**src/rtl/ex_mem_redirect_pkg.sv**
```systemverilog
// Shared definitions for the EX/MEM branch-resolution and fetch-redirect stage.
package ex_mem_redirect_pkg;

   localparam int DEFAULT_WIDTH = 32;

   // Branch immediates are word offsets, so they become byte offsets after this shift.
   localparam int BRANCH_SHIFT = 2;

   // Three bits hold a squash length of up to 7 cycles.
   localparam int CNT_W = 3;

   typedef enum logic [1:0] {
      IDLE     = 2'd0,
      REDIRECT = 2'd1,
      SQUASH   = 2'd2
   } redirect_state_t;

endpackage

```
**src/rtl/ex_mem_redirect_branch_target_calc.sv**
```systemverilog
// Branch target adder and operand equality compare. This block is purely
// combinational so that a later BNE/J unit can reuse it.
module branch_target_calc
   import ex_mem_redirect_pkg::*;
#(
   parameter int WIDTH = DEFAULT_WIDTH
) (
   input  logic [WIDTH-1:0] i_npc,
   input  logic [WIDTH-1:0] i_imm,
   input  logic [WIDTH-1:0] i_rs,
   input  logic [WIDTH-1:0] i_rt,
   output logic [WIDTH-1:0] o_target,
   output logic             o_zero
);

   logic [WIDTH-1:0] w_offset;

   // The top bits of the immediate are shifted out, and the add wraps modulo 2^WIDTH.
   always_comb begin
      w_offset = i_imm << BRANCH_SHIFT;
      o_target = i_npc + w_offset;
      o_zero   = (i_rs == i_rt);
   end

endmodule

```
**src/rtl/ex_mem_redirect.sv**
```systemverilog
// EX/MEM branch resolution. This stage latches the branch outcome and target,
// drives a one-cycle PC-select pulse to fetch, and then flushes the wrong-path
// instructions in IF/ID and ID/EX.
//
// state    | meaning
// ---------+--------------------------------------------------------------
// IDLE     | accepting instructions; a taken BEQ moves to REDIRECT
// REDIRECT | pcsrc and flush are high; the ID/EX occupant is wrong-path
// SQUASH   | flush and busy_squash are high; the counter runs down to 0
module ex_mem_redirect
   import ex_mem_redirect_pkg::*;
#(
   parameter int WIDTH        = DEFAULT_WIDTH,
   // Total number of flush cycles, counting REDIRECT. The legal range is 1 to 7.
   parameter int SQUASH_DEPTH = 2
) (
   input  logic             CLK,
   input  logic             RST_N,
   input  logic             in_valid,
   input  logic             in_branch,
   input  logic [WIDTH-1:0] in_npc,
   input  logic [WIDTH-1:0] in_imm,
   input  logic [WIDTH-1:0] in_rs,
   input  logic [WIDTH-1:0] in_rt,
   output logic             ex_mem_valid,
   output logic             ex_mem_zero,
   output logic             ex_mem_pcsrc,
   output logic [WIDTH-1:0] ex_mem_target,
   output logic             flush,
   output logic             busy_squash
);

   localparam logic [CNT_W-1:0] SQ_LOAD = CNT_W'(SQUASH_DEPTH - 1);
   localparam logic [CNT_W-1:0] CNT_ONE = CNT_W'(1);

   redirect_state_t  r_state;
   logic [CNT_W-1:0] r_cnt;
   logic             r_valid;
   logic             r_zero;
   logic [WIDTH-1:0] r_target;
   logic             r_pcsrc;
   logic             r_flush;
   logic             r_busy;

   logic [WIDTH-1:0] w_target;
   logic             w_zero;
   logic             w_accept;
   logic             w_taken;

   branch_target_calc #(
      .WIDTH (WIDTH)
   ) u_calc (
      .i_npc    (in_npc),
      .i_imm    (in_imm),
      .i_rs     (in_rs),
      .i_rt     (in_rt),
      .o_target (w_target),
      .o_zero   (w_zero)
   );

   // Only IDLE accepts instructions. Whatever sits in ID/EX during REDIRECT or
   // SQUASH is younger than the taken branch and is therefore wrong-path.
   always_comb begin
      w_accept = in_valid & ~r_busy & (r_state != REDIRECT);
      w_taken  = w_accept & in_branch & w_zero;
   end

   // The EX/MEM latch loads on every edge because there is no stall path.
   always_ff @(posedge CLK or negedge RST_N) begin
      if (!RST_N) begin
         r_valid  <= 1'b0;
         r_zero   <= 1'b0;
         r_target <= '0;
      end else begin
         r_valid  <= w_accept;
         r_zero   <= w_zero;
         r_target <= w_target;
      end
   end

   // Redirect/squash FSM. Its outputs are registered next to the state, so none of them glitch.
   always_ff @(posedge CLK or negedge RST_N) begin
      if (!RST_N) begin
         r_state <= IDLE;
         r_cnt   <= '0;
         r_pcsrc <= 1'b0;
         r_flush <= 1'b0;
         r_busy  <= 1'b0;
      end else begin
         case (r_state)
            IDLE: begin
               if (w_taken) begin
                  r_state <= REDIRECT;
                  r_cnt   <= SQ_LOAD;
                  r_pcsrc <= 1'b1;
                  r_flush <= 1'b1;
                  r_busy  <= 1'b0;
               end
            end
            REDIRECT: begin
               r_pcsrc <= 1'b0;
               if (SQUASH_DEPTH > 1) begin
                  r_state <= SQUASH;
                  r_cnt   <= r_cnt - CNT_ONE;
                  r_flush <= 1'b1;
                  r_busy  <= 1'b1;
               end else begin
                  r_state <= IDLE;
                  r_cnt   <= '0;
                  r_flush <= 1'b0;
                  r_busy  <= 1'b0;
               end
            end
            SQUASH: begin
               if (r_cnt == '0) begin
                  r_state <= IDLE;
                  r_flush <= 1'b0;
                  r_busy  <= 1'b0;
               end else begin
                  r_cnt <= r_cnt - CNT_ONE;
               end
            end
            default: begin
               r_state <= IDLE;
               r_cnt   <= '0;
               r_pcsrc <= 1'b0;
               r_flush <= 1'b0;
               r_busy  <= 1'b0;
            end
         endcase
      end
   end

   assign ex_mem_valid  = r_valid;
   assign ex_mem_zero   = r_zero;
   assign ex_mem_target = r_target;
   assign ex_mem_pcsrc  = r_pcsrc;
   assign flush         = r_flush;
   assign busy_squash   = r_busy;

endmodule

```
**config.mk**
```make
export PLATFORM = ihp-sg13g2
export DESIGN_NAME = ex_mem_redirect
export DESIGN_NICKNAME = d
export VERILOG_FILES = /design/src/rtl/ex_mem_redirect_pkg.sv /design/src/rtl/ex_mem_redirect_branch_target_calc.sv /design/src/rtl/ex_mem_redirect.sv
export SDC_FILE = /design/constraint.sdc
export NUM_CORES = 1
export LEC_CHECK = 0
export ABC_AREA = 1
export BUFFER_PORTS_ARGS = -buffer_cell sg13g2_buf_4
export CELL_PAD_IN_SITES_DETAIL_PLACEMENT = 1
export CELL_PAD_IN_SITES_GLOBAL_PLACEMENT = 1
export CORE_AREA = 22 22 154 157
export CTS_CLUSTER_SIZE = 6
export DETAILED_ROUTE_END_ITERATION = 16
export DIE_AREA = 0 0 176 179
export PLACE_DENSITY_LB_ADDON = 0.3
export SYNTH_ARGS = -nofsm -noshare
export SYNTH_HDL_FRONTEND = slang
export SYNTH_HIERARCHICAL = 1
export SYNTH_SLANG_ARGS = --single-unit
```
**constraint.sdc**
```tcl
create_clock -name CLK -period 1.98 [get_ports CLK]
set_input_delay 0.297 -clock CLK [delete_from_list [all_inputs] [get_ports CLK]]
set_output_delay 0.297 -clock CLK [all_outputs]
set_load 0.005 [all_outputs]
```
* Yosys cells after proc, flatten, opt, wreduce, memory -nomap -nowiden
Index checks and enable logic that the tools add are counted.
** Cells by class
- Add/sub/neg operators :: 2
- Eq/ne operators :: 7
- Mux-type cells :: 12
- Bitwise operators :: 6
- Reduce and logical (&&, ||, !) cells :: 5
** Operator list (number)
- 32-bit adder :: 1
- 32-bit == test :: 1
- 3-bit case mux with 3 select lines :: 1
- 3-bit 2-to-1 mux :: 2
- 2-bit inequality test, second input constant :: 3
- 1-bit case mux with 3 select lines :: 2
- 2-bit case mux with 3 select lines :: 1
- 2-bit AND reduction :: 3
- 1-bit AND :: 4
- 2-bit 2-to-1 mux :: 2
- 3-bit zero test :: 1
- 1-bit 2-to-1 mux :: 3
- 3-bit by 1-bit subtractor with 3-bit output, second input constant :: 1
- 2-bit by 1-bit == test with 1-bit output, second input constant :: 1
- 2-bit == test, second input constant :: 1
- 2-bit zero test :: 1
- 2-bit by 1-bit inequality test with 1-bit output, second input constant :: 1
- 1-bit inverter :: 2
- 1-bit case mux with 2 select lines :: 1
** Storage, ports and cells
- Flip-flop bits (word level) :: 42
- Input port bits :: 132

* Longest topological paths before layout
Gate-level depths: netlist (run 1).
- Word-level depth :: 7
- Gate-level depth with buffers :: 32
- Gate-level depth less buffers :: 32

* Modules after synthesis
The synthesis (run 1) kept the hierarchy.
** Modules (own cells, without submodules)
- branch_target_calc :: instances 1, cells an instance 294, area an instance 2821.4 µm², sequential area each 0.0 µm²
- ex_mem_redirect :: instances 1, cells an instance 88, area an instance 2438.6 µm², sequential area each 2008.5 µm²

* Least setup slack after synthesis (run 1)
Ideal clock, no wire load.
- Path kind :: input -> register
- Start :: in in_npc[2]
- End :: reg r_target[31] (netlist: ex_mem_target[31])
- Data arrival time :: 1.890 ns
- Path slack :: -0.028 ns
- Stages on the path :: 32
- Buffers on the path :: 0
- Cell sequence :: nand2_2 o21ai_1 nand2_1 nand2_2 nand3_1 nand2_2 nand2_2 nand2_2 nand3_1 nand2_2 nand2_2 nand2_2 nand2_2 nand2_2 nand2_2 nand2_2 nand2_2 nand2_2 nand2_2 nand2_2 nand2_2 nand2_2 nand2_2 nand2_2 nand2_2 nand2_2 nand2_2 nand2_2 nand3_1 nand2_1 nand2_1 nand2_1
** Between the ends
- Cells in the longest elaborated chain, start to end :: 1
** Ends and longest elaborated chain
- from (decl) :: line ex_mem_redirect.sv:21 : input logic [WIDTH-1:0] in_npc,
- 32-bit adder :: line ex_mem_redirect_branch_target_calc.sv:21 : o_target = i_npc + w_offset;
- net w_target[31] :: line ex_mem_redirect.sv:45 : logic [WIDTH-1:0] w_target;
- to (signal assigned) :: line ex_mem_redirect.sv:77 : r_target <= w_target;
- to (decl) :: line ex_mem_redirect.sv:40 : logic [WIDTH-1:0] r_target;
The timed path passes the listed nets, and every way through them passes these cells.
A chain may end at the register's enable or synchronous reset.

* Final worst setup path (run 1)
- Start :: in in_imm[0]
- End :: reg r_target[31] (netlist: ex_mem_target[31])
** Between the ends
- Cells in the longest elaborated chain, start to end :: 1
** Ends and longest elaborated chain
- from (decl) :: line ex_mem_redirect.sv:22 : input logic [WIDTH-1:0] in_imm,
- 32-bit adder :: line ex_mem_redirect_branch_target_calc.sv:21
- net w_target[31] :: line ex_mem_redirect.sv:45
The timed path passes the listed nets, and every way through them passes these cells.

==> key figures, run 1 <==
Logic synthesis
  – Register bit total from synthesis: just over 40
  – Post-Syn Instances: 382
  – Commonest cells post-synth: 74 x nand2_1, 54 x nand2_2, 41 x dfrbpq_1
  – Mux share of post-synthesis cell area: 0
  – Largest family of logic cells by synthesized area: simple AND/OR/NAND/NOR gates
  – XOR/XNOR share of the synthesized area: 0.179
  – Syn_area_per_cell: 13.8 µm²
  – Synth warn: 4
  – Top post-synthesis cells by area: dfrbpq_1 38%, nand2_2 11%, xnor2_1 11%
  – Mapped Area: around 5300 µm²
  – Syn_nets: ~500
  – Top-count cell post-synth: nand2_1
  – Synth top area share: 0.382
  – Area leader, netlist: dfrbpq_1
  – Synth unique cells: 20
  – Seq/Total Area, Yosys: 0.382
  – Post-synthesis simple-gate area fraction: 0.352
  – Main synth FF type: dfrbpq_1
  – Post-synthesis compound-gate area fraction: 0.0431

Placement
  – DP Wirelength: 13,500 µm
  – Setup WS pre-CTS: -0.248 ns
  – GP Congestion: around 0.62
  – IO Port Bufs: 166

Floorplanning
  – Num rows: 35
  – Well Taps: 0
  – Die H: 179 µm
  – Initial Util: 0.302
  – Die Area: 31,500 µm²
  – Chip Width: 176 µm
  – IO Count: 169
  – Placeable Area: 17,400 µm²

STA
  – Fin. max-slew vios: 0
  – Final worst-path cycle share: 0.973
  – Max-fanout violation count: 0
  – Worst Tran Pin Value: 0.288 ns
  – Post-layout min period: between 1.5 and 2 ns
  – Final setup fails: 0
  – Setup WS post-layout: 0.0544 ns
  – Setup repair after global routing missed its margin: yes
  – Fin. Hold Viols: 0
  – Final clock skew: 0.00138 ns
  – Max Freq: 519 MHz
  – Worst slew margin: 0.885

GRT
  – Metal3 GRT Util: 0.0892
  – Largest net degree at the start of global routing: 9
  – Metal2 Use GR: 0.183
  – First-pass GRT wire length: 22,400 µm
  – Metal4 Usage GRT: 0.000887
  – GRT busiest layer: Metal2
  – Antenna violations before repair: 0
  – Global Route Usage Sum: 0.0652
  – Number of global-route vias before repair: 3,146
  – Gr ovfl total: 0

Setup path
  – Most used cell, CP: nand2_2
  – Startpoint Class: input port
  – CP Data Required Time: between 2 and 2.5 ns
  – Slowest stage delay, CP: 0.13 ns
  – Worst Path Max Fanout: 3
  – Family with the most delay on the worst path: simple AND/OR/NAND/NOR gates
  – Crit path depth: 33
  – R2r endpoint: r_cnt[2]
  – CP bufs+invs: 1
  – Critical path endpoint category: flop
  – Worst EP arrival: 2.05 ns
  – Reg2reg start: r_state[1]
  – Slowest stage cell, crit path: o21ai_1
  – R2R cell count: 5
  – Flop2flop setup slack: ~1.2 ns
  – Setup Crit Path Kind: input port to flop

Min path
  – Hold Path Class: input port to flop
  – Hold path endpoint: ex_mem_target[1]
  – Hold path cells: 1
  – Hold Path Origin: in_npc[1]

CTS
  – Root Driver: buf_4
  – Post-CTS Hold Buffers: 0
  – Clock latency on the worst-skew pair: 0.23 ns
  – H-tree depth: 3
  – CTS Sinks: about 40
  – CTS tree: built
  – Deepest clock path buffer count: 2
  – TritonCTS Buffers: 9
  – Clk slew on worst S/H paths: 0.05 ns

Drt
  – DRC violations left: 0
  – Initial DRC Count: 87
  – Vias: ~2,900
  – Final antenna-violating net count: 0
  – Drt wl/cell: roughly 25 µm
  – Via-to-Cell Ratio: 4.71
  – Final wirelength: between 10,000 and 15,000 µm
  – TritonRoute pass-1 iters: 4

Final layout
  – Layout area overhead: 56.2%
  – Util after Layout: 0.472
  – Final #Nets: between 700 and 800
  – Layout cell share with drive strength beyond 1: 0.401
  – Ant. Diodes: 0

Run
  – Max-Cap Viols: 0

Power and ir drop
  – Combinational share of power: 0.262
  – P_leak: 581 nW
  – Clock power share: 0.173
  – Sequential Power Share: 0.565
  – PwrDens: approximately 270 nW/µm²
  – Psw: 456 µW
  – Power Internal: 1.77 mW
  – Sw Share: 0.204
  – Maximum vdd drop: 6.59 mV

Run status
  – Status: complete, no violations
## layout by cell type, fill, tap and decap left out
master    instances
nand3_1           9
o21ai_1           3
or2_1            23
nor3_1            3
buf_4           173
a21oi_1          22
xnor2_1          40
buf_1            46
nand2_1          69
nor4_1            2
inv_2             1
nand2_2          59
buf_16            1
nor2b_2           1
dfrbpq_1         41
inv_1            43
nor2_1           30
inv_4             1
xor2_1           25
nor2_2            7
nor2b_1           3
nand4_1           5
buf_8             1
## sequential cells by signal, summed over array words and instances (netlist names)
name	cells
ex_mem_target	32
r_cnt	3
r_state	2
ex_mem_valid	1
ex_mem_zero	1
flush	1
ex_mem_pcsrc	1
## worst register-to-register path, stage by stage (launching register included)
cell,delay (ns)
dfrbpq_1,0.26
nor2_2,0.14
nor2b_2,0.15
nor2_2,0.04
nand2_1,0.03
nand2_1,0.05
## worst max-delay path by stage
| stage | from | end | slack [ns] |
|---|---|---|---|
| after floorplan | in_npc[2] | ex_mem_target[31] | -0.02 |
| after global placement | in_npc[2] | ex_mem_target[31] | -0.21 |
| after detailed placement | in_npc[2] | ex_mem_target[30] | -0.25 |
| after CTS | in_npc[2] | ex_mem_target[30] | 0.004 |
| after global routing | in_imm[0] | ex_mem_target[31] | -0.15 |
| final | in_imm[0] | ex_mem_target[31] | 0.05 |
## cell families (layout without fill, tap and decap cells)
kind of cell | Yosys count | after routing
AOI/OAI and AO/OA | 25 | 25
xor gates and xnor gates | 65 | 65
buffers and inverters | 40 | 266
DFF | 41 | 41
and+or+nand+nor | 211 | 211
## layer usage
layer | vias up | wire length (µm)
Metal4 | 0 | 52
Metal3 | 4 | 5710
Metal2 | 1202 | 9190
Metal5 | - | 0
Metal1 | 1658 | -
## area by class of cell
type                            instances  area [µm²]
Timing Repair Buffer                  212        2780
Multi-Input combinational cell        301        3040
Sequential cell                        41        2010
Clock buffer                            9         131
Clock inverter                          7        38.1
Inverter                               38         214
Fill cell                            1246        9180
## what timing repair did
action	in CTS	in global routing
gates resized for setup	0	7
hold endpoints to repair	0	0
setup endpoints to repair	0	5
setup buffers	0	9
## metrics by stage
step	total power, mW	hold WS (ns)	area (µm²)	TNS, ns	instances
6_report	2.23	0.145	8220	0	608
5_1_grt	2.36	0.107	8220	-0.406	608
4_1_cts	2.26	0.128	8100	0	599
3_5_place_dp	1.86	0.293	7930	-1.14	583
3_3_place_gp	1.84	0.280	7930	-0.890	583
2_1_floorplan	1.48	0.272	5260	-0.0335	382
## power groups by stage
stage / sequential [mW] / combinational, mW / clock [mW]
floorplan: 1.27 / 0.212 / 0
global placement: 1.28 / 0.569 / 0
detailed placement: 1.27 / 0.584 / 0
CTS: 1.26 / 0.586 / 0.408
global route: 1.27 / 0.647 / 0.443
finish: 1.26 / 0.584 / 0.386
(Power assumes the default switching activity.)
==> inputs of run 2 (changes only) <==
--- a/config.mk
+++ b/config.mk
@@ -9,12 +9,11 @@
 export BUFFER_PORTS_ARGS = -buffer_cell sg13g2_buf_4
 export CELL_PAD_IN_SITES_DETAIL_PLACEMENT = 1
 export CELL_PAD_IN_SITES_GLOBAL_PLACEMENT = 1
-export CORE_AREA = 22 22 154 157
+export CORE_AREA = 22 22 151 154
 export CTS_CLUSTER_SIZE = 6
 export DETAILED_ROUTE_END_ITERATION = 16
-export DIE_AREA = 0 0 176 179
+export DIE_AREA = 0 0 173 176
 export PLACE_DENSITY_LB_ADDON = 0.3
 export SYNTH_ARGS = -nofsm -noshare
 export SYNTH_HDL_FRONTEND = slang
-export SYNTH_HIERARCHICAL = 1
 export SYNTH_SLANG_ARGS = --single-unit
==> key figures, run 2 <==
Power and ir drop
  – Clock power share: 0.167
  – Sequential Power Share: 0.566
  – Final Power: 2.23 mW
  – P_leak: 521 nW
  – Combinational share of power: 0.267
  – Psw: 441 µW
  – Maximum vdd drop: 4.33 mV
  – PwrDens: approximately 270 nW/µm²
  – Sw Share: 0.198
  – Power Internal: 1.79 mW

GRT
  – Antenna violations before repair: 0
  – Largest net degree at the start of global routing: 9
  – Global Route Usage Sum: 0.0665
  – Number of global-route vias before repair: between 3,000 and 4,000
  – First-pass GRT wire length: 22,200 µm
  – Gr ovfl total: 0

Setup path
  – Family with the most delay on the worst path: simple AND/OR/NAND/NOR gates
  – R2R cell count: 7
  – Crit path to: ex_mem_target[30]
  – Worst EP arrival: 2.09 ns
  – Setup Crit Path Kind: input port to flop
  – Startpoint Class: input port
  – Critical path endpoint category: flop
  – Slowest stage delay, CP: 0.12 ns
  – Flop2flop setup slack: between 0.9 and 1 ns
  – Worst Setup SP: in_imm[0]
  – Most used cell, CP: nand2_2
  – Worst Path Max Fanout: 2
  – Reg2reg start: r_state[1]
  – R2r endpoint: r_cnt[2]
  – Slowest stage cell, crit path: o21ai_1
  – Crit path depth: 29
  – CP bufs+invs: 1
  – CP Data Required Time: about 2.1 ns

Placement
  – DP Wirelength: 13,200 µm
  – Dpl cells: 561
  – Placed cell area: around 7700 µm²
  – Setup WS pre-CTS: -0.312 ns
  – GP Congestion: 0.584
  – IO Port Bufs: 166

STA
  – Final setup fails: 0
  – Worst slew margin: 0.893
  – Max Freq: 505 MHz
  – Final worst-path cycle share: 0.999
  – Fin. Hold Viols: 0
  – Post-layout min period: 1.98 ns
  – Worst Tran Pin Value: between 0.2 and 0.3 ns
  – Setup repair after global routing missed its margin: yes
  – Final clock skew: 0.00140 ns
  – Max-fanout violation count: 0
  – Fin. max-slew vios: 0
  – Setup WS post-layout: between 0.0015 and 0.002 ns

Drt
  – TritonRoute pass-1 iters: 4
  – Final antenna-violating net count: 0
  – Via-to-Cell Ratio: 4.70
  – Initial DRC Count: 94
  – Vias: 2,869
  – Final wirelength: 14,700 µm
  – Drt wl/cell: 24.1 µm
  – DRC violations left: 0

Final layout
  – Sequential cell area: 2010 µm²
  – Max FFs per register: 32
  – Layout area overhead: 62.6%
  – Util after Layout: 0.494
  – Commonest non-fill, non-tap cell in the layout: buf_4
  – Layout cell share with drive strength beyond 1: 0.358
  – Finished Cell Area: 8160 µm²
  – Multi-input logic area: between 2000 and 3000 µm²
  – Most frequent cells in the layout: 171 x buf_4, 68 x nand2_1, 62 x buf_1
  – # fillers: 1,206
  – Final Instance Count excl. Fillers: roughly 600
  – Ant. Diodes: 0
  – Final #Nets: 738

Logic synthesis
  – Register bit total from synthesis: 41
  – Area leader, netlist: dfrbpq_1
  – Top post-synthesis cells by area: dfrbpq_1 40%, xnor2_1 16%, nand2_1 11%
  – Syn_nets: approximately 500
  – Seq/Total Area, Yosys: 0.400
  – Syn_area_per_cell: 13.8 µm²
  – Synth unique cells: 24
  – Post-Syn Instances: ~360
  – Top-count cell post-synth: nand2_1
  – Commonest cells post-synth: 73 x nand2_1, 55 x xnor2_1, 41 x dfrbpq_1
  – Main synth FF type: dfrbpq_1
  – Mapped Area: 5020 µm²
  – Synth top area share: 0.400
  – Synth warn: 1

CTS
  – H-tree depth: 3
  – CTS Sinks: ~40
  – TritonCTS Buffers: 9
  – Root Driver: buf_4
  – Post-CTS Hold Buffers: 0
  – Clock latency on the worst-skew pair: roughly 0.22 ns
  – Clk slew on worst S/H paths: 0.05 ns
  – CTS tree: built
  – Deepest clock path buffer count: 2

Min path
  – Hold Path Origin: in_npc[0]
  – Hold Path Class: input port to flop

Run
  – Max-Cap Viols: 0

Floorplanning
  – Die H: 176 µm
  – Die Area: 30,400 µm²
  – Chip Width: around 170 µm
  – IO Count: roughly 170
  – Initial Util: 0.304
  – Placeable Area: 16,500 µm²
  – Well Taps: 0
  – Num rows: 34

Run status
  – Status: complete, no violations
-- run 2: worst min-delay path by stage --
stage,end,cells after the start,slack [ns]
3_5_place_dp,flush,2,0.29
4_1_cts,ex_mem_target[0],1,0.14
3_3_place_gp,flush,2,0.28
2_1_floorplan,flush,2,0.28
6_report,ex_mem_target[0],1,0.15
5_1_grt,ex_mem_target[0],1,0.12
-- run 2: metrics by stage --
stage               TNS [ns]  hold slack, ns
finish                     0           0.155
floorplan             -0.147           0.276
CTS                  -0.0600           0.145
global route          -0.968           0.121
detailed placement     -1.64           0.292
global placement       -1.17           0.284
-- run 2: logic make-up (layout without fill, tap and decap cells) --
group | after synthesis | count (layout) | share of synthesized area
AND/OR/NAND/NOR | 190 | 190 | 0.321
XOR/XNOR | 62 | 62 | 0.179
AO/OA/AOI/OAI | 31 | 31 | 0.0578
flip-flops | 41 | 41 | 0.400
buffers and inverters | 39 | 287 | 0.0423
-- run 2: timing repair --
| item | 4_1_cts | 5_1_grt |
|---|---|---|
| setup endpoints to repair | 2 | 8 |
| setup buffers | 28 | 11 |
| pin swaps | 4 | 6 |
| gates resized for setup | 3 | 4 |
-- run 2: power groups by stage --
stage / combinational, mW / sequential (mW) / clock, mW
5_1_grt: 0.657 / 1.27 / 0.424
2_1_floorplan: 0.204 / 1.27 / 0
4_1_cts: 0.597 / 1.26 / 0.386
3_3_place_gp: 0.553 / 1.28 / 0
3_5_place_dp: 0.571 / 1.27 / 0
6_report: 0.595 / 1.26 / 0.371
-- run 2: area by class of cell --
| cell class | count | area share |
|---|---|---|
| inverters | 39 | 0.0260 |
| multi-input cells | 283 | 0.345 |
| repair buffers | 232 | 0.362 |
| clock buffers | 9 | 0.0160 |
| clock inverters | 7 | 0.00467 |
| flip-flops and latches | 41 | 0.246 |
-- run 2: metal layers --
metal	vias to the layer above	wire length (µm)	part of all wire	track usage
Metal1	1658	-	-	-
Metal2	1199	9130	0.62	0.187
Metal3	12	5530	0.38	0.0916
Metal4	0	54	0.0037	0
Metal5	-	0	0	0
==> inputs of run 3 (changes only) <==
--- a/config.mk
+++ b/config.mk
@@ -14,6 +14,7 @@
 export DETAILED_ROUTE_END_ITERATION = 16
 export DIE_AREA = 0 0 173 176
 export PLACE_DENSITY_LB_ADDON = 0.3
+export SETUP_SLACK_MARGIN = 0.5
 export SYNTH_ARGS = -nofsm -noshare
 export SYNTH_HDL_FRONTEND = slang
 export SYNTH_SLANG_ARGS = --single-unit
==> key figures, run 3 (synthesis gave the netlist of run 2 again) <==
Final layout
  – Most frequent cells in the layout: 171 x buf_4, 79 x buf_1, 68 x nand2_1
  – Ant. Diodes: 0
  – # fillers: 1,213
  – Layout cell share with drive strength beyond 1: 0.367
  – Commonest non-fill, non-tap cell in the layout: buf_4
  – Final #Nets: 770
  – Max FFs per register: 32
  – Layout area overhead: 68.4%

Placement
  – IO Port Bufs: 166
  – GP Congestion: 0.584
  – DP Wirelength: 13,400 µm

STA
  – Final clock skew: 0.00158 ns
  – Max-fanout violation count: 0
  – Worst Tran Pin Value: 0.246 ns
  – Max Freq: 462 MHz
  – Fin Hold WS: 0.154 ns
  – Post-layout min period: 2.17 ns
  – Fin. max-slew vios: 0
  – Final setup fails: 8
  – Worst slew margin: 0.902
  – Setup WS post-layout: -0.186 ns
  – Fin. Hold Viols: 0
  – Setup repair after global routing missed its margin: yes
  – Final worst-path cycle share: 1.09

Min path
  – Hold path endpoint: ex_mem_target[0]
  – Hold path cells: 1
  – Hold Path Class: input port to flop
  – Hold Path Origin: in_npc[0]

Setup path
  – Most used cell, CP: buf_2
  – Worst Path Max Fanout: 2
  – Slowest stage cell, crit path: o21ai_1
  – Reg2reg start: r_state[1]
  – CP Data Required Time: between 2 and 2.5 ns
  – Slowest stage delay, CP: 0.12 ns
  – R2r endpoint: r_cnt[2]
  – Worst EP arrival: 2.27 ns
  – Critical path endpoint category: flop
  – Startpoint Class: input port
  – Flop2flop setup slack: approximately 0.96 ns
  – R2R cell count: 7
  – Setup Crit Path Kind: input port to flop

Drt
  – Metal3 WL: ~5700 µm
  – DRC violations left: 0
  – TritonRoute pass-1 iters: 4
  – Metal4 wire len: 162 µm
  – Initial DRC Count: 120
  – Via-to-Cell Ratio: 4.74
  – Final wirelength: 16,200 µm
  – Final antenna-violating net count: 0
  – Drt wl/cell: ~25 µm
  – Metal2 Wirelength: 10,300 µm
  – Vias: approximately 3,000

CTS
  – TritonCTS Buffers: 9
  – CTS Sinks: a little over 40
  – Deepest clock path buffer count: 2
  – Root Driver: buf_4
  – Clock latency on the worst-skew pair: 0.23 ns
  – Clk slew on worst S/H paths: 0.05 ns
  – Post-CTS Hold Buffers: 0
  – CTS tree: built
  – H-tree depth: 3

Floorplanning
  – Placeable Area: between 15,000 and 20,000 µm²
  – Well Taps: 0
  – IO Count: 169
  – Num rows: 34
  – Chip Width: 173 µm
  – Die Area: 30,400 µm²
  – Die H: 176 µm
  – Initial Util: 0.304

GRT
  – Gr ovfl total: 0
  – First-pass GRT wire length: 24,000 µm
  – Global Route Usage Sum: 0.0721
  – Largest net degree at the start of global routing: 9
  – Antenna violations before repair: 0
  – Number of global-route vias before repair: 3,303

Run status
  – Failing checks: setup timing
  – Status: finished, violations left

Power and ir drop
  – Maximum vdd drop: around 4.0 mV
  – PwrDens: roughly 270 nW/µm²
  – P_leak: 503 nW
  – Final Power: between 2 and 2.5 mW

Run
  – Max-Cap Viols: 0
-- run 3: changes by cell type in the layout (fill, tap and decap cells not counted) --
| cell | delta |
|---|---|
| a21oi_1 | -2 |
| a21oi_2 | +2 |
| buf_1 | +17 |
| buf_16 | +1 |
| buf_2 | +15 |
| buf_8 | -1 |
-- run 3: how the worst max path moves through the flow --
stage	end	cells after the start	slack [ns]	startpoint
final	ex_mem_target[16]	29	-0.19	in_imm[0]
after global routing	ex_mem_target[30]	30	-0.34	in_npc[2]
after CTS	ex_mem_target[30]	29	-0.03	in_imm[0]
after detailed placement	ex_mem_target[31]	33	-0.33	in_npc[2]
after global placement	ex_mem_target[30]	29	-0.25	in_npc[2]
after floorplan	ex_mem_target[30]	28	-0.09	in_npc[2]
-- run 3: cell type report --
type	instances	area (µm²)	share of cell area
clock buffers	9	131	0.0155
repair buffers	264	3240	0.383
inverters	39	212	0.0251
multi-input cells	283	2830	0.335
flip-flops and latches	41	2010	0.238
clock inverters	7	38.1	0.00451
-- run 3: routing by layer --
layer | vias to the layer above | part of all wire | GRT usage
Metal2 | 1315 | 0.64 | 0.208
Metal3 | 20 | 0.35 | 0.0952
Metal1 | 1715 | - | -
Metal5 | - | 0 | 0
Metal4 | 0 | 0.010 | 0.000450
-- run 3: worst max-delay path: cells and delay by family --
kind                   cells  cell delay [ns]
buffers and inverters     13             0.91
AND/OR/NAND/NOR           14             0.90
AO/OA/AOI/OAI              2             0.17
-- run 3: metrics by stage --
| step | setup TNS [ns] | cells | instance area (µm²) | util | setup slack (ns) |
|---|---|---|---|---|---|
| 5_1_grt | -2.52 | 643 | 8450 | 0.511 | -0.337 |
| 4_1_cts | -0.0728 | 632 | 8290 | 0.502 | -0.0335 |
| 6_report | -0.899 | 643 | 8450 | 0.511 | -0.186 |
| 3_3_place_gp | -1.17 | 561 | 7680 | 0.465 | -0.250 |
| 2_1_floorplan | -0.147 | 363 | 5040 | - | -0.0881 |
| 3_5_place_dp | -1.66 | 561 | 7680 | 0.465 | -0.326 |
-- run 3: timing repair --
| action | 4_1_cts | 5_1_grt |
|---|---|---|
| setup buffers | 55 | 11 |
| pin swaps | 4 | 4 |
| gates resized for setup | 3 | 22 |
| endpoints found under the setup margin | 13 | 17 |
-- run 3: power breakdown --
| part | switching (mW) | internal (mW) | total, mW |
|---|---|---|---|
| registers | 0.0257 | 1.24 | 1.26 |
| clock network | 0.191 | 0.177 | 0.369 |
| logic | 0.247 | 0.401 | 0.648 |
| total | 0.464 | 1.81 | 2.28 |
